--- src/rtl/corr_sched_if.sv ---
// corr_sched_if: requester, correlator and response signals of the correlation scheduler
interface corr_sched_if #(
    parameter int WIDTH = 16
);
    logic             req0_valid_i;
    logic             req0_ready_o;
    logic [WIDTH-1:0] req0_x_i;
    logic [WIDTH-1:0] req0_y_i;
    logic [4:0]       req0_len_i;
    logic             req1_valid_i;
    logic             req1_ready_o;
    logic [WIDTH-1:0] req1_x_i;
    logic [WIDTH-1:0] req1_y_i;
    logic [4:0]       req1_len_i;
    logic             corr_clr_o;
    logic             sig_x_o;
    logic             sig_y_o;
    logic             corr_z_i;
    logic             rsp_valid_o;
    logic             rsp_id_o;
    logic             rsp_balanced_o;
    logic             rsp_ready_i;

    modport slave (
        input  req0_valid_i, req0_x_i, req0_y_i, req0_len_i,
        input  req1_valid_i, req1_x_i, req1_y_i, req1_len_i,
        input  corr_z_i, rsp_ready_i,
        output req0_ready_o, req1_ready_o,
        output corr_clr_o, sig_x_o, sig_y_o,
        output rsp_valid_o, rsp_id_o, rsp_balanced_o
    );

    modport master (
        output req0_valid_i, req0_x_i, req0_y_i, req0_len_i,
        output req1_valid_i, req1_x_i, req1_y_i, req1_len_i,
        output corr_z_i, rsp_ready_i,
        input  req0_ready_o, req1_ready_o,
        input  corr_clr_o, sig_x_o, sig_y_o,
        input  rsp_valid_o, rsp_id_o, rsp_balanced_o
    );
endinterface

--- src/rtl/corr_sched.sv ---
// corr_sched: round-robin scheduler feeding serial correlation jobs to a shared correlator
module corr_sched #(
    parameter int WIDTH = 16
) (
    input logic         clk,
    input logic         reset,
    corr_sched_if.slave bus
);
    typedef enum logic [2:0] {IDLE, CLEAR, SHIFT, SETTLE, RESP} state_t;

    localparam logic [4:0] WMAX = 5'(WIDTH);

    state_t           state_q;
    logic [WIDTH-1:0] x_q, y_q;
    logic [4:0]       len_q, rem_q;
    logic             last_q;
    logic             clr_q, sx_q, sy_q;
    logic             rv_q, rid_q, rb_q;

    logic             idle, gnt0, gnt1;
    logic [WIDTH-1:0] sel_x_d, sel_y_d;
    logic [4:0]       sel_len, len_d;

    // Grant is combinational so the accept pulse lands in the same cycle the job is captured
    always_comb begin
        idle    = (state_q == IDLE) && !reset;
        gnt1    = idle && bus.req1_valid_i && (!bus.req0_valid_i || !last_q);
        gnt0    = idle && bus.req0_valid_i && !gnt1;
        sel_x_d = gnt1 ? bus.req1_x_i : bus.req0_x_i;
        sel_y_d = gnt1 ? bus.req1_y_i : bus.req0_y_i;
        sel_len = gnt1 ? bus.req1_len_i : bus.req0_len_i;
        len_d   = (sel_len > WMAX) ? WMAX : sel_len;
    end

    assign bus.req0_ready_o   = gnt0;
    assign bus.req1_ready_o   = gnt1;
    assign bus.corr_clr_o     = clr_q;
    assign bus.sig_x_o        = sx_q;
    assign bus.sig_y_o        = sy_q;
    assign bus.rsp_valid_o    = rv_q;
    assign bus.rsp_id_o       = rid_q;
    assign bus.rsp_balanced_o = rb_q;

    // Job sequencer: capture, clear, shift LSB first, settle, then hold the response
    always_ff @(posedge clk or posedge reset) begin
        if (reset) begin
            state_q <= IDLE;
            x_q     <= '0;
            y_q     <= '0;
            len_q   <= '0;
            rem_q   <= '0;
            last_q  <= 1'b1;
            clr_q   <= 1'b0;
            sx_q    <= 1'b0;
            sy_q    <= 1'b0;
            rv_q    <= 1'b0;
            rid_q   <= 1'b0;
            rb_q    <= 1'b0;
        end else begin
            case (state_q)
                IDLE: begin
                    if (gnt0 || gnt1) begin
                        x_q     <= sel_x_d;
                        y_q     <= sel_y_d;
                        len_q   <= len_d;
                        rid_q   <= gnt1;
                        last_q  <= gnt1;
                        clr_q   <= 1'b1;
                        state_q <= CLEAR;
                    end
                end
                CLEAR: begin
                    clr_q <= 1'b0;
                    if (len_q == 5'd0) begin
                        state_q <= SETTLE;
                    end else begin
                        sx_q    <= x_q[0];
                        sy_q    <= y_q[0];
                        x_q     <= x_q >> 1;
                        y_q     <= y_q >> 1;
                        rem_q   <= len_q - 5'd1;
                        state_q <= SHIFT;
                    end
                end
                SHIFT: begin
                    if (rem_q == 5'd0) begin
                        sx_q    <= 1'b0;
                        sy_q    <= 1'b0;
                        state_q <= SETTLE;
                    end else begin
                        sx_q  <= x_q[0];
                        sy_q  <= y_q[0];
                        x_q   <= x_q >> 1;
                        y_q   <= y_q >> 1;
                        rem_q <= rem_q - 5'd1;
                    end
                end
                SETTLE: begin
                    rb_q    <= ~bus.corr_z_i;
                    rv_q    <= 1'b1;
                    state_q <= RESP;
                end
                RESP: begin
                    if (bus.rsp_ready_i) begin
                        rv_q    <= 1'b0;
                        state_q <= IDLE;
                    end
                end
                default: state_q <= IDLE;
            endcase
        end
    end
endmodule

--- src/flat_wrapper.sv ---
// flat-port wrapper written by rule: the top's interface ports become plain ports
module corr_sched_flat 
#(
    parameter int WIDTH = 16
)
  (clk, reset, bus_req0_valid_i, bus_req0_x_i, bus_req0_y_i, bus_req0_len_i, bus_req1_valid_i, bus_req1_x_i, bus_req1_y_i, bus_req1_len_i, bus_corr_z_i, bus_rsp_ready_i, bus_req0_ready_o, bus_req1_ready_o, bus_corr_clr_o, bus_sig_x_o, bus_sig_y_o, bus_rsp_valid_o, bus_rsp_id_o, bus_rsp_balanced_o);
  corr_sched_if #(.WIDTH(WIDTH)) bus_i ();
  input logic clk;
  input logic reset;
  input wire logic [$bits(bus_i.req0_valid_i)-1:0] bus_req0_valid_i;
  input wire logic [$bits(bus_i.req0_x_i)-1:0] bus_req0_x_i;
  input wire logic [$bits(bus_i.req0_y_i)-1:0] bus_req0_y_i;
  input wire logic [$bits(bus_i.req0_len_i)-1:0] bus_req0_len_i;
  input wire logic [$bits(bus_i.req1_valid_i)-1:0] bus_req1_valid_i;
  input wire logic [$bits(bus_i.req1_x_i)-1:0] bus_req1_x_i;
  input wire logic [$bits(bus_i.req1_y_i)-1:0] bus_req1_y_i;
  input wire logic [$bits(bus_i.req1_len_i)-1:0] bus_req1_len_i;
  input wire logic [$bits(bus_i.corr_z_i)-1:0] bus_corr_z_i;
  input wire logic [$bits(bus_i.rsp_ready_i)-1:0] bus_rsp_ready_i;
  output wire logic [$bits(bus_i.req0_ready_o)-1:0] bus_req0_ready_o;
  output wire logic [$bits(bus_i.req1_ready_o)-1:0] bus_req1_ready_o;
  output wire logic [$bits(bus_i.corr_clr_o)-1:0] bus_corr_clr_o;
  output wire logic [$bits(bus_i.sig_x_o)-1:0] bus_sig_x_o;
  output wire logic [$bits(bus_i.sig_y_o)-1:0] bus_sig_y_o;
  output wire logic [$bits(bus_i.rsp_valid_o)-1:0] bus_rsp_valid_o;
  output wire logic [$bits(bus_i.rsp_id_o)-1:0] bus_rsp_id_o;
  output wire logic [$bits(bus_i.rsp_balanced_o)-1:0] bus_rsp_balanced_o;
  assign bus_i.req0_valid_i = bus_req0_valid_i;
  assign bus_i.req0_x_i = bus_req0_x_i;
  assign bus_i.req0_y_i = bus_req0_y_i;
  assign bus_i.req0_len_i = bus_req0_len_i;
  assign bus_i.req1_valid_i = bus_req1_valid_i;
  assign bus_i.req1_x_i = bus_req1_x_i;
  assign bus_i.req1_y_i = bus_req1_y_i;
  assign bus_i.req1_len_i = bus_req1_len_i;
  assign bus_i.corr_z_i = bus_corr_z_i;
  assign bus_i.rsp_ready_i = bus_rsp_ready_i;
  assign bus_req0_ready_o = bus_i.req0_ready_o;
  assign bus_req1_ready_o = bus_i.req1_ready_o;
  assign bus_corr_clr_o = bus_i.corr_clr_o;
  assign bus_sig_x_o = bus_i.sig_x_o;
  assign bus_sig_y_o = bus_i.sig_y_o;
  assign bus_rsp_valid_o = bus_i.rsp_valid_o;
  assign bus_rsp_id_o = bus_i.rsp_id_o;
  assign bus_rsp_balanced_o = bus_i.rsp_balanced_o;
  corr_sched #(.WIDTH(WIDTH)) u_core (.clk(clk), .reset(reset), .bus(bus_i));
endmodule
--- config.mk ---
export PLATFORM = ihp-sg13g2
export DESIGN_NAME = corr_sched_flat
export DESIGN_NICKNAME = d
export VERILOG_FILES = /design/src/rtl/corr_sched_if.sv /design/src/rtl/corr_sched.sv /design/src/flat_wrapper.sv
export SDC_FILE = /design/constraint.sdc
export NUM_CORES = 1
export LEC_CHECK = 0
export BUFFER_PORTS_ARGS = -buffer_cell sg13g2_buf_2
export CAP_MARGIN = 40
export CORE_MARGIN = 20
export CORE_UTILIZATION = 28
export DETAILED_ROUTE_END_ITERATION = 12
export GPL_ROUTABILITY_DRIVEN = 0
export PLACE_DENSITY = 0.49
export SETUP_SLACK_MARGIN = 0.15
export SYNTH_ARGS = -nofsm -noshare
export SYNTH_HDL_FRONTEND = slang
export SYNTH_SLANG_ARGS = --single-unit
--- constraint.sdc ---
create_clock -name clk -period 1.7 [get_ports clk]
set_clock_uncertainty 0.2 [all_clocks]
set_input_delay 0.085 -clock clk [delete_from_list [all_inputs] [get_ports clk]]
set_output_delay 0.085 -clock clk [all_outputs]
set_load 0.02 [all_outputs]
--- ihp-sg13g2_excerpts/config.mk ---
# From ihp-sg13g2/config.mk (excerpt)
# The design's config.mk overrides what is set with ?=.
export DONT_USE_CELLS += \
sg13g2_lgcp_1 \
sg13g2_sighold \
sg13g2_slgcp_1 \
sg13g2_dfrbp_2
export CORE_MARGIN ?= 17.5
export PLACE_DENSITY ?= 0.65
export MIN_ROUTING_LAYER    ?= Metal2
export MAX_ROUTING_LAYER    ?= Metal5
--- ihp-sg13g2_excerpts/tech.lef ---
# From ihp-sg13g2/lef/sg13g2_tech.lef (excerpt)
LAYER Metal2
  TYPE ROUTING ;
  DIRECTION VERTICAL ;
  PITCH 0.48 ;
  WIDTH 0.20 ;
END Metal2
LAYER Metal3
  TYPE ROUTING ;
  DIRECTION HORIZONTAL ;
  PITCH 0.42 ;
  WIDTH 0.20 ;
END Metal3
LAYER Metal4
  TYPE ROUTING ;
  DIRECTION VERTICAL ;
  PITCH 0.48 ;
  WIDTH 0.20 ;
END Metal4
LAYER Metal5
  TYPE ROUTING ;
  DIRECTION HORIZONTAL ;
  PITCH 0.42 ;
  WIDTH 0.20 ;
END Metal5
# From ihp-sg13g2/lef/sg13g2_stdcell.lef (excerpt)
SITE CoreSite
  CLASS CORE ;
  SIZE 0.48 BY 3.78 ;
END CoreSite
--- ihp-sg13g2_excerpts/setRC.tcl ---
# From ihp-sg13g2/setRC.tcl (excerpt)
# kohm/um and pF/um, for estimates until the routed wires are extracted.
set_layer_rc -layer Metal2 -resistance 2.53519E-03 -capacitance 1.69121E-04
set_layer_rc -layer Metal3 -resistance 1.54329E-03 -capacitance 1.82832E-04
set_layer_rc -layer Metal4 -resistance 6.31424E-04 -capacitance 1.66454E-04
set_layer_rc -layer Metal5 -resistance 6.84051E-04 -capacitance 8.57431E-05
set_wire_rc -signal -resistance 2.07259E-03 -capacitance 1.73072E-04
set_wire_rc -clock -resistance 2.48603E-03 -capacitance 1.44812E-04
--- ihp-sg13g2_excerpts/cells.lib ---
/* An excerpt, not the whole library; the values are those that the flow read. It holds, for a
   selection of cell families, the type with the most total area after synthesis of the first run.
   Some cells of the worst setup path after layout of the first run are included. Some of that
   path's arcs have their delay table, with only the index points near the path's slews and loads.
   Where several tables fit an arc's edges, the slowest sets its delay; tables that set no delay on
   this path are left out. Further tables are examples, with their first few index points only.
   Other cells, attributes and tables are omitted. */
/* ihp-sg13g2/lib/sg13g2_stdcell_typ_1p20V_25C.lib */
library (sg13g2_stdcell_typ_1p20V_25C) {
  delay_model : table_lookup;
  capacitive_load_unit (1,pf);
  leakage_power_unit : "1pW";
  time_unit : "1ns";
  voltage_unit : "1V";
  nom_temperature : 25;
  nom_voltage : 1.2;
  operating_conditions (sg13g2_stdcell_typ_1p20V_25C) {
    process : 1;
    temperature : 25;
    voltage : 1.2;
  }
  power_lut_template (POWER_7x7ds1) {
    variable_1 : input_transition_time;
    variable_2 : total_output_net_capacitance;
  }
  lu_table_template (TIMING_DELAY_7x7ds1) {
    variable_1 : input_net_transition;
    variable_2 : total_output_net_capacitance;
  }
  power_lut_template (passive_POWER_7x1ds1) {
    variable_1 : input_transition_time;
  }
  cell (sg13g2_a21oi_1) {
    area : 9.072;
    cell_leakage_power : 114.477;
    pin (Y) {
      direction : "output";
      function : "!((A1*A2)+B1)";
      timing () {
        related_pin : "A2";
        timing_sense : negative_unate;
        timing_type : combinational;
        cell_fall (TIMING_DELAY_7x7ds1) {
          index_1 ("0.0186, 0.0966");
          index_2 ("0.001, 0.0234");
          values ( \
            "0.0437264, 0.138243", \
            "0.0725252, 0.175583" \
          );
        }
      }
    }
    pin (A1) {
      direction : "input";
      capacitance : 0.00301392;
    }
    pin (A2) {
      direction : "input";
      capacitance : 0.00304949;
    }
    pin (B1) {
      direction : "input";
      capacitance : 0.00287829;
    }
  }
  cell (sg13g2_buf_8) {
    area : 23.5872;
    pin (X) {
      direction : "output";
      function : "A";
      timing () {
        related_pin : "A";
        timing_sense : positive_unate;
        timing_type : combinational;
        cell_rise (TIMING_DELAY_7x7ds1) {
          index_1 ("0.0966, 0.174");
          index_2 ("0.001, 0.1872");
          values ( \
            "0.0936785, 0.167695", \
            "0.118276, 0.194256" \
          );
        }
      }
    }
    pin (A) {
      direction : "input";
      capacitance : 0.00856578;
    }
  }
  cell (sg13g2_dfrbpq_1) {
    area : 48.9888;
    cell_leakage_power : 510.516;
    pin (Q) {
      direction : "output";
      function : "IQ";
    }
    pin (CLK) {
      direction : "input";
      capacitance : 0.00276968;
      internal_power () {
        rise_power (passive_POWER_7x1ds1) {
          index_1 ("0.0186, 0.0966, 0.174");
          values ( \
            "0.0110468, 0.0106605, 0.0106869" \
          );
        }
      }
    }
    pin (D) {
      direction : "input";
      capacitance : 0.00141962;
    }
    pin (RESET_B) {
      direction : "input";
      capacitance : 0.00508666;
    }
    ff (IQ,IQN) {
      clear : "RESET_B'";
      clocked_on : "CLK";
      next_state : "D";
    }
  }
  cell (sg13g2_dfrbpq_2) {
    area : 50.8032;
    pin (Q) {
      direction : "output";
      function : "IQ";
      timing () {
        related_pin : "CLK";
        timing_sense : non_unate;
        timing_type : rising_edge;
        cell_fall (TIMING_DELAY_7x7ds1) {
          index_1 ("0.0186, 0.0966");
          index_2 ("0.001, 0.0468, 0.078");
          values ( \
            "0.166796, 0.229169, 0.264228", \
            "0.204373, 0.266674, 0.301771" \
          );
        }
      }
    }
    pin (CLK) {
      direction : "input";
      capacitance : 0.00277906;
    }
    pin (D) {
      direction : "input";
      capacitance : 0.00142328;
    }
    pin (RESET_B) {
      direction : "input";
      capacitance : 0.00513072;
    }
    ff (IQ,IQN) {
      clear : "RESET_B'";
      clocked_on : "CLK";
      next_state : "D";
    }
  }
  cell (sg13g2_mux2_1) {
    area : 18.144;
    cell_leakage_power : 246.339;
    pin (X) {
      direction : "output";
      function : "(!S*A0)+(S*A1)";
      timing () {
        related_pin : "S";
        timing_sense : negative_unate;
        timing_type : combinational;
        when : "(A0 * !A1)";
        cell_fall (TIMING_DELAY_7x7ds1) {
          index_1 ("0.0186, 0.0966");
          index_2 ("0.001, 0.0234");
          values ( \
            "0.138607, 0.204684", \
            "0.171992, 0.237997" \
          );
        }
      }
      internal_power () {
        related_pin : "S";
        rise_power (POWER_7x7ds1) {
          index_1 ("0.0186, 0.0966");
          index_2 ("0.001, 0.0234");
          values ( \
            "0.00907677, 0.00945737", \
            "0.00898543, 0.00934673" \
          );
        }
      }
    }
    pin (A0) {
      direction : "input";
      capacitance : 0.00278055;
    }
    pin (A1) {
      direction : "input";
      capacitance : 0.00288461;
    }
    pin (S) {
      direction : "input";
      capacitance : 0.00505031;
    }
  }
  cell (sg13g2_nand2_1) {
    area : 7.2576;
    cell_leakage_power : 81.2456;
    pin (Y) {
      direction : "output";
      function : "!(A*B)";
    }
    pin (A) {
      direction : "input";
      capacitance : 0.00288593;
    }
    pin (B) {
      direction : "input";
      capacitance : 0.00297812;
    }
  }
  cell (sg13g2_nor2_1) {
    area : 7.2576;
    pin (Y) {
      direction : "output";
      function : "!(A+B)";
      timing () {
        related_pin : "B";
        timing_sense : negative_unate;
        timing_type : combinational;
        cell_rise (TIMING_DELAY_7x7ds1) {
          index_1 ("0.0186, 0.0966");
          index_2 ("0.001, 0.0234");
          values ( \
            "0.0354437, 0.167884", \
            "0.0583183, 0.203188" \
          );
        }
      }
    }
    pin (A) {
      direction : "input";
      capacitance : 0.00304068;
    }
    pin (B) {
      direction : "input";
      capacitance : 0.00291906;
    }
  }
  cell (sg13g2_o21ai_1) {
    area : 9.072;
    pin (Y) {
      direction : "output";
      function : "!((A1+A2)*B1)";
      timing () {
        related_pin : "A2";
        timing_sense : negative_unate;
        timing_type : combinational;
        cell_rise (TIMING_DELAY_7x7ds1) {
          index_1 ("0.0186, 0.0966");
          index_2 ("0.001, 0.0234");
          values ( \
            "0.0584838, 0.216364", \
            "0.0878974, 0.251992" \
          );
        }
      }
    }
    pin (A1) {
      direction : "input";
      capacitance : 0.00337155;
    }
    pin (A2) {
      direction : "input";
      capacitance : 0.0033406;
    }
    pin (B1) {
      direction : "input";
      capacitance : 0.00320963;
    }
  }
  cell (sg13g2_or4_1) {
    area : 14.5152;
    pin (X) {
      direction : "output";
      function : "(A+B+C+D)";
      timing () {
        related_pin : "B";
        timing_sense : positive_unate;
        timing_type : combinational;
        cell_fall (TIMING_DELAY_7x7ds1) {
          index_1 ("0.0186, 0.0966");
          index_2 ("0.001, 0.0234, 0.039");
          values ( \
            "0.181325, 0.268258, 0.309495", \
            "0.207851, 0.294941, 0.336359" \
          );
        }
      }
    }
    pin (A) {
      direction : "input";
      capacitance : 0.00258785;
    }
    pin (B) {
      direction : "input";
      capacitance : 0.00249715;
    }
    pin (C) {
      direction : "input";
      capacitance : 0.00246439;
    }
    pin (D) {
      direction : "input";
      capacitance : 0.00238229;
    }
  }
}
# Cells and area after synthesis of the first run, for the excerpt's cell types
[synth_cell_usage]
columns = ["lib_cell", "count", "area_um2"]
rows = [
  ["dfrbpq_1", 52, 2547.4],
  ["mux2_1", 47, 852.8],
  ["a21oi_1", 33, 299.4],
  ["nand2_1", 37, 268.5],
  ["buf_8", 6, 141.5],
  ["o21ai_1", 14, 127.0],
  ["nor2_1", 16, 116.1],
  ["or4_1", 1, 14.5],
  ["other types (21)", 113, 1074.9],
  ["all cells", 319, 5442.2],
]

# Worst setup path after layout of the first run, arc by arc
# With extracted wires. A load is pins plus wire; the timer also models wire resistance, so a delay can differ from the table's value at that load.
[layout_launch]
path_type = "register to register"
launch_clk_at_ns = 0.1763
[layout_path_arcs]
columns = ["lib_cell", "arc", "edges", "wire_delay_in_ns", "in_slew_ns", "fanout", "load_cap_pF", "cell_delay_ns"]
rows = [
  ["dfrbpq_2", "CLK->Q", "rise->fall", 0.0000, 0.0318, 5, 0.0230, 0.2028],
  ["or4_1", "B->X", "fall->fall", 0.0004, 0.0478, 4, 0.0159, 0.2489],
  ["nor2_1", "B->Y", "fall->rise", 0.0001, 0.0842, 1, 0.0038, 0.0727],
  ["a21oi_1", "A2->Y", "rise->fall", 0.0000, 0.0609, 1, 0.0038, 0.0716],
  ["o21ai_1", "A2->Y", "fall->rise", 0.0000, 0.0524, 1, 0.0097, 0.1338],
  ["buf_8", "A->X", "rise->rise", 0.0001, 0.1294, 8, 0.0522, 0.1244],
  ["buf_4", "A->X", "rise->rise", 0.0005, 0.0420, 8, 0.0538, 0.1263],
  ["mux2_1", "S->X", "rise->fall", 0.0006, 0.0685, 1, 0.0050, 0.1718],
]
[layout_capture]
arrival_time_ns = 1.3304
t_required_ns = 1.5581
path_slack_ns = 0.2277

==> impl_summary.txt, run 1 <==
----------------------------------------------------
[Global routing]
  GR Overflow Total ... 0
  Initial antenna violation count ... 0
  First-pass GRT wire length ... 18310 microns
  Via count of the first global-routing pass ... between 2000 and 3000
  GRT Resource Usage Total ... under 10%
  Pin count of the biggest net entering global routing ... 9

[Routing]
  Final wirelength ... 11970 microns
  Detailed Routing Iterations Pass 1 ... 4
  Length of routed wiring on Metal2 ... 6397 microns
  Top layer reached by signal wires ... Metal4
  Number of DRC markers after the initial detailed-route iteration ... 81
  Wire length per cell ... roughly 25 microns
  Detailed-routed wire length on Metal3 ... 5497 microns
  Routed wire length on Metal4 ... 76 microns
  Antenna-violating nets left ... 0
  Post-route DRC violation count ... 0
  Vias per Instance ... around 5.4
  Number of vias after detailed routing ... between 2000 and 3000

[Finish]
  Sequential cell area in the final layout ... between 2000 and 3000 sq um
  Fraction of layout cells with a size suffix above 1 ... ~27%
  Layout overhead on the synthesized area ... 31.80%
  ANT cells ... 0
  Filler cells ... roughly 1200
  Final nets ... 559
  Total area of multi-input combinational cells ... ~2400 sq um

[Floorplanning]
  CORE AREA ... 18940 sq um
  Die width ... between 150 and 200 microns
  Die extent in y ... 179.4 microns
  Starting utilization of the core area ... 28.74%
  Top-Level Pins ... 88
  Core Rows ... 36
  Floorplan die area ... 32190 sq um
  Number of tap cells added at floorplan ... 0

[Status]
  Result of the run ... finished, final reports clean

[Setup path]
  Largest fanout of any net on the critical path ... 8
  Arrival @ worst endpoint ... 1330 ps
  Critical Path RT ... roughly 1600 ps
  Reg2Reg Launch Point ... u_core.len_q[1]
  CP Launch Type ... register
  Kind of capture point of the worst setup path ... register
  Worst setup path class ... register to register
  Critical path launch point ... u_core.len_q[1]

[CTS]
  Clock Sinks ... 52
  Clock tree from TritonCTS ... done
  Cell at the root of the clock tree ... sg13g2_buf_8
  Maximum level of the CTS H-tree ... 3
  Max clock buf depth ... 2
  Clock slew seen by the registers of the worst setup and hold paths ... 30 ps
  Clock latency on the worst-skew pair ... 180 ps
  Number of clock buffers inserted by TritonCTS ... 9

[Pwr]
  Power density of the placed cells ... 871.0 nW/um^2
  Portion of total power attributed to combinational logic ... 44.1%
  Cell Int Power ... 4.497 mW
  Net Sw Frac ... 28.02%
  VDD IR max ... between 15 and 20 mV
  Leakage power total ... 779.2 nW
  Net Sw Power ... 1.751 mW
  Portion of total power attributed to sequential cells ... between 40% and 50%
  Overall power after layout ... 6.249 mW
  Clock network fraction of design power ... a little under an eighth

[Place]
  Estimated wirelength of the detail-placed design ... 9594 microns
  Number of port buffers ... 87

[Logic synthesis]
  Cell types occupying the most area after synthesis ... sg13g2_dfrbpq_1, sg13g2_mux2_1, sg13g2_a21oi_1, sg13g2_a22oi_1, sg13g2_nand2_1
  Sequential element share of the synthesized area ... 46.81%
  Post-synthesis cell type count ... 29
  Mean cell area of the mapped netlist ... about 17 sq um
  Flip-flop and latch count after synthesis ... 52
  Yosys warning count ... 1
  Post-synthesis instance area ... around 5400 sq um
  Number of nets produced by synthesis ... 399
  Cells after synthesis ... 319
  Fraction of synthesized cell area taken by the top area cell type ... 46.81%
  Top cell type by total area after synthesis ... sg13g2_dfrbpq_1

[STA]
  Setup repair after global routing missed its margin ... true
  Maximum operating frequency ... 0.6792 GHz
  Final critical path time including I/O delays and setup ... 1472 ps
  Final-report max-slew violation count ... 0
  Relative slew slack ... 89.42%
  Share of the clock period used by the worst path after layout ... 86.61%
  Final Hold Violating Endpoints ... 0
  Total setup violations reported at the end of the flow ... 0
  Actual slew at the worst max-slew pin ... roughly 270 ps
  Summed negative setup slack over all endpoints ... 0 ps
  Number of max-fanout violations in the final report ... 0

[Worst hold path]
  Hold wc startpoint ... bus_req0_x_i[13]
  Type of the tightest min-delay check ... input port to register

[Job]
  Number of max-cap violations ... 0

----------------------------------------------------
==> sequential cells by signal, summed over array words and instances (netlist names) <==
name                       flops
u_core.state_q                 3
u_core.y_q                    16
u_core.bus.rsp_id_o            1
u_core.len_q                   5
u_core.bus.rsp_balanced_o      1
u_core.bus.corr_clr_o          1
u_core.last_q                  1
u_core.bus.sig_x_o             1
u_core.bus.sig_y_o             1
u_core.bus.rsp_valid_o         1
u_core.rem_q                   5
u_core.x_q                    16
==> power groups by stage <==
| stage | Combinational, mW | Clock, mW | Sequential [mW] |
|---|---|---|---|
| floorplan | 2.01 | 0 | 2.77 |
| global placement | 2.55 | 0 | 2.80 |
| detailed placement | 2.57 | 0 | 2.80 |
| CTS | 2.63 | 0.725 | 2.80 |
| global route | 3.04 | 0.764 | 2.85 |
| finish | 2.75 | 0.704 | 2.79 |
==> cells in the mapped netlist (all sizes together) <==
cell	count
a21oi	35
a221oi	1
or2	2
or4	1
nand2	37
mux2	47
nand2b	7
buf	20
nand3	2
a22oi	27
nor2b	10
dfrbpq	52
a21o	8
nor2	16
xor2	1
nand3b	1
nor4	2
or3	1
and3	1
nor3	2
inv	32
o21ai	14
==> cells in the final DEF (no fill, tap or decap), types with 9 or more instances in the layout <==
cell | netlist | final
sg13g2_a21oi_1 | 33 | 32
sg13g2_buf_1 | 6 | 29
sg13g2_nand2_1 | 37 | 37
sg13g2_dlygate4sd3_1 | 0 | 29
sg13g2_inv_1 | 31 | 35
sg13g2_buf_2 | 5 | 101
sg13g2_buf_8 | 6 | 12
sg13g2_nor2_1 | 16 | 16
sg13g2_a22oi_1 | 27 | 27
sg13g2_mux2_1 | 47 | 47
sg13g2_o21ai_1 | 14 | 14
sg13g2_dfrbpq_1 | 52 | 50
sg13g2_nor2b_1 | 10 | 9
==> per-layer routing <==
layer / track usage [%] / up-vias
Metal1: - / 1458
Metal2: 12.59 / 1139
Metal3: 8.285 / 16
Metal4: 0 / 0
Metal5: 0 / -
==> path summary, 6_finish.rpt <==
path                                           end  slack [ps]  cells after the start
worst max-delay path                u_core.y_q[13]         230                      7
worst min-delay path                u_core.x_q[13]           5                      4
worst max register to register      u_core.y_q[13]         230                      7
worst min register to register  u_core.bus.sig_x_o         100                      2
max in group asynchronous            u_core.y_q[8]         770                      4
min in group asynchronous       u_core.bus.sig_y_o         110                      2
==> critical path, cell delays in order (launching register included) <==
cell and delay (ps):
sg13g2_dfrbpq_2 200, sg13g2_or4_1 250, sg13g2_nor2_1 70, sg13g2_a21oi_1 70, sg13g2_o21ai_1 130, sg13g2_buf_8 120
sg13g2_buf_4 130, sg13g2_mux2_1 170
==> final cells by class <==
class	count	area share [%]
Clock buffer	9	2.959
Inverter	32	2.504
Timing Repair Buffer	169	24.71
Clock inverter	4	0.3035
Sequential cell	52	35.56
Multi-Input combinational cell	215	33.97
==> kinds of logic (layout without fill, tap and decap cells) <==
group	after synthesis	count (layout)	share of synthesized area, %
mux	47	47	15.67
compound gates	85	85	15.88
simple gates	82	82	12.47
xor+xnor	1	1	0.2667
flops	52	52	46.81
buf+inv	52	214	8.902
==> through the flow <==
step	instances	worst slack [ps]	cell area (sq um)	util (%)	hold slack (ps)
after floorplan	319	275.1	5443	-	11.64
after detailed placement	430	114.2	6323	33.38	83.53
after global routing	481	144.6	7174	37.87	10.83
after global placement	430	81.65	6323	33.38	78.23
final	481	227.7	7174	37.87	5.482
after CTS	472	119.0	7047	37.20	0.5642
==> timing repair <==
action | 4_1_cts | 5_1_grt
hold buffers | 29 | 0
gates cloned | 0 | 0
hold endpoints to repair | 25 | 0
endpoints found under the setup margin | 29 | 34
pin swaps | 0 | 5
setup buffers | 0 | 9
gates resized for setup | 2 | 12
Power figures use the tool's default switching activity.
==> inputs of run 2 (changes only) <==
==> constraint.sdc (replaced) <==
create_clock -name clk -period 1.7 [get_ports clk]
set_clock_uncertainty 0.2 [all_clocks]
set_input_delay 0.425 -clock clk [delete_from_list [all_inputs] [get_ports clk]]
set_output_delay 0.425 -clock clk [all_outputs]
set_load 0.02 [all_outputs]
==> run 2 against run 1 <==
  * Fmax down 4.7%
  * Largest power group unchanged
  * Critical endpoint is now bus_req0_ready_o
  * Non-clock buffer count shrank 24
  * Flip-flop and latch count unchanged
  * Sequential share of layout area grew 1.3 points
  * Global-route usage is 0.22 points lower
  * First-iteration DRC count increased by 16%
  * Wire length shrank 3.3%
==> impl_summary.txt, run 2 (synthesized netlist as in run 1, its figures left out) <==
----------------------------------------------------
[Setup path]
  Max stage delay cell, worst path ... sg13g2_buf_2
  Largest delay contributor family on the critical path ... buffers and inverters
  Critical path buffers and inverters ... 3
  Largest stage delay on the critical path ... around 120 ps
  Worst setup path class ... input port to output pin
  CP Launch Type ... input port
  Arrival @ worst endpoint ... 920 ps
  Cell with the most instances on the worst path ... sg13g2_buf_2
  Critical Path RT ... 1070 ps
  Kind of capture point of the worst setup path ... output pin
  Largest fanout of any net on the critical path ... 3
  Critical Path, Cell by Cell ... buf_16 -> nor4_2 -> buf_2 -> nand2_2 -> nor2b_1 -> buf_2

[Floorplanning]
  Starting utilization of the core area ... about 29%
  Floorplan die area ... 32190 sq um
  Core Rows ... 36
  Top-Level Pins ... 88
  CORE AREA ... 18940 sq um
  Die width ... 179.4 microns
  Number of tap cells added at floorplan ... 0
  Die extent in y ... between 150 and 200 microns

[STA]
  Final critical path time including I/O delays and setup ... between 1500 and 2000 ps
  Number of max-fanout violations in the final report ... 0
  Final Hold Violating Endpoints ... 0
  Final-report max-slew violation count ... 0
  Maximum operating frequency ... between 0.6 and 0.7 GHz
  Relative slew slack ... 90.06%
  Setup repair after global routing missed its margin ... true
  Total setup violations reported at the end of the flow ... 0
  Actual slew at the worst max-slew pin ... 249.3 ps
  Share of the clock period used by the worst path after layout ... between 90% and 100%

[Global routing]
  Pin count of the biggest net entering global routing ... 9
  GRT Resource Usage Total ... 4.881%
  First-pass GRT wire length ... between 15000 and 20000 microns
  Via count of the first global-routing pass ... 2758
  Initial antenna violation count ... 0
  GR Overflow Total ... 0

[Pwr]
  VDD IR max ... 11.99 mV
  Leakage power total ... 791.4 nW
  Power density of the placed cells ... 912.6 nW/um^2

[Finish]
  ANT cells ... 0
  Top Registers ... u_core.x_q (16), u_core.y_q (16)
  Final instance area ... 6935 sq um
  Filler cells ... approximately 1200
  Most common cell after layout, fill and taps aside ... sg13g2_buf_2
  Final nets ... 535
  Highest-count cells in the layout ignoring fill and taps ... sg13g2_buf_2, sg13g2_mux2_1, sg13g2_dfrbpq_1, sg13g2_buf_1, sg13g2_nand2_1
  Post-route insts no fill ... between 400 and 500
  Fraction of layout cells with a size suffix above 1 ... 28.67%
  Layout overhead on the synthesized area ... 27.40%

[Place]
  Instance count after placement with tap cells included ... 434
  Estimated wirelength of the detail-placed design ... approximately 9300 microns
  Total cell area at the placement stage ... 6445 sq um
  Number of port buffers ... 87

[CTS]
  Cell at the root of the clock tree ... sg13g2_buf_8
  Clock tree from TritonCTS ... done
  Clock slew seen by the registers of the worst setup and hold paths ... 30 ps
  Max clock buf depth ... 2
  Clock Sinks ... 52
  Clock latency on the worst-skew pair ... 170 ps
  Hold buffer count at CTS ... 0
  Number of clock buffers inserted by TritonCTS ... 9
  Maximum level of the CTS H-tree ... 3

[Routing]
  Antenna-violating nets left ... 0
  Number of vias after detailed routing ... 2537
  Final wirelength ... 11580 microns
  Number of DRC markers after the initial detailed-route iteration ... between 90 and 100
  Post-route DRC violation count ... 0
  Wire length per cell ... 25.33 microns
  Vias per Instance ... 5.551
  Detailed Routing Iterations Pass 1 ... 4

[Status]
  Result of the run ... finished, final reports clean

[Worst hold path]
  Type of the tightest min-delay check ... register to register

[Job]
  Number of max-cap violations ... 0

----------------------------------------------------
## run 2: changes by cell type in the layout (fill, tap and decap cells not counted), moves of 3 or more
cell / before / now
sg13g2_dlygate4sd3_1: 29 / 0
sg13g2_buf_2: 101 / 92
sg13g2_buf_1: 29 / 37
sg13g2_buf_8: 12 / 19
sg13g2_buf_4: 7 / 3
sg13g2_buf_16: 0 / 3
sg13g2_dfrbpq_1: 50 / 47
sg13g2_dfrbpq_2: 2 / 5
## run 2: through the flow
stage | hold WS [ps] | setup WS, ps | TNS [ps] | total power, mW | utilization, %
final | 86.99 | 154.7 | 0 | 6.329 | 36.61
after global routing | 103.4 | 98.65 | 0 | 6.730 | 36.61
after CTS | 91.48 | 130.1 | 0 | 6.262 | 35.54
after detailed placement | 81.45 | -8.545 | -13.71 | 5.522 | 34.02
after global placement | 80.57 | 21.15 | 0 | 5.496 | 34.02
after floorplan | 67.13 | 106.3 | 0 | 4.789 | -
## run 2: final cells by class
cell class | instances | area, sq um | share of cell area (%)
sequential | 52 | 2556 | 36.87
inverter | 32 | 188.7 | 2.721
clock inverter | 4 | 21.77 | 0.3140
timing repair buffer | 145 | 1519 | 21.90
clock buffer | 9 | 212.3 | 3.061
multi-input combinational | 215 | 2437 | 35.14
## run 2: what timing repair did
| item | in CTS | in global routing |
|---|---|---|
| gates resized for setup | 5 | 17 |
| setup buffers | 3 | 7 |
| setup endpoints to repair | 2 | 43 |
| pin swaps | 1 | 6 |
## run 2: layer usage
| metal | wire length, microns | global-route usage (%) | share of wire [%] | vias to the layer above |
|---|---|---|---|---|
| Metal1 | - | - | - | 1415 |
| Metal2 | 6418 | 12.45 | 55 | 1110 |
| Metal3 | 5090 | 7.614 | 44 | 12 |
| Metal4 | 70 | 0 | 0.60 | 0 |
| Metal5 | 0 | 0 | 0 | - |
## run 2: worst paths after layout
kind                                     from                 end  slack [ps]  depth (start not counted)
min in group asynchronous               reset      u_core.x_q[10]         410                          3
max reg2reg                 u_core.state_q[2]       u_core.y_q[6]         240                          9
min                        u_core.bus.sig_x_o  u_core.bus.sig_x_o          90                          2
min reg2reg                u_core.bus.sig_x_o  u_core.bus.sig_x_o          90                          2
max in group asynchronous               reset      u_core.y_q[13]         550                          5
max                                     reset    bus_req0_ready_o         150                          6
## run 2: worst register-to-register path, stage by stage, from the launching register on
cell	delay [ps]
sg13g2_dfrbpq_2	210
sg13g2_nor4_2	160
sg13g2_nand3_1	100
sg13g2_buf_4	110
sg13g2_inv_8	30
sg13g2_buf_16	70
sg13g2_buf_16	70
sg13g2_mux2_1	150
sg13g2_mux2_1	120
sg13g2_mux2_1	120
## run 2: power breakdown
| part | switching (mW) | total, mW | internal [mW] |
|---|---|---|---|
| Clock | 0.301 | 0.699 | 0.397 |
| Sequential | 0.246 | 2.82 | 2.57 |
| Combinational | 1.21 | 2.81 | 1.60 |
| Total | 1.76 | 6.33 | 4.57 |
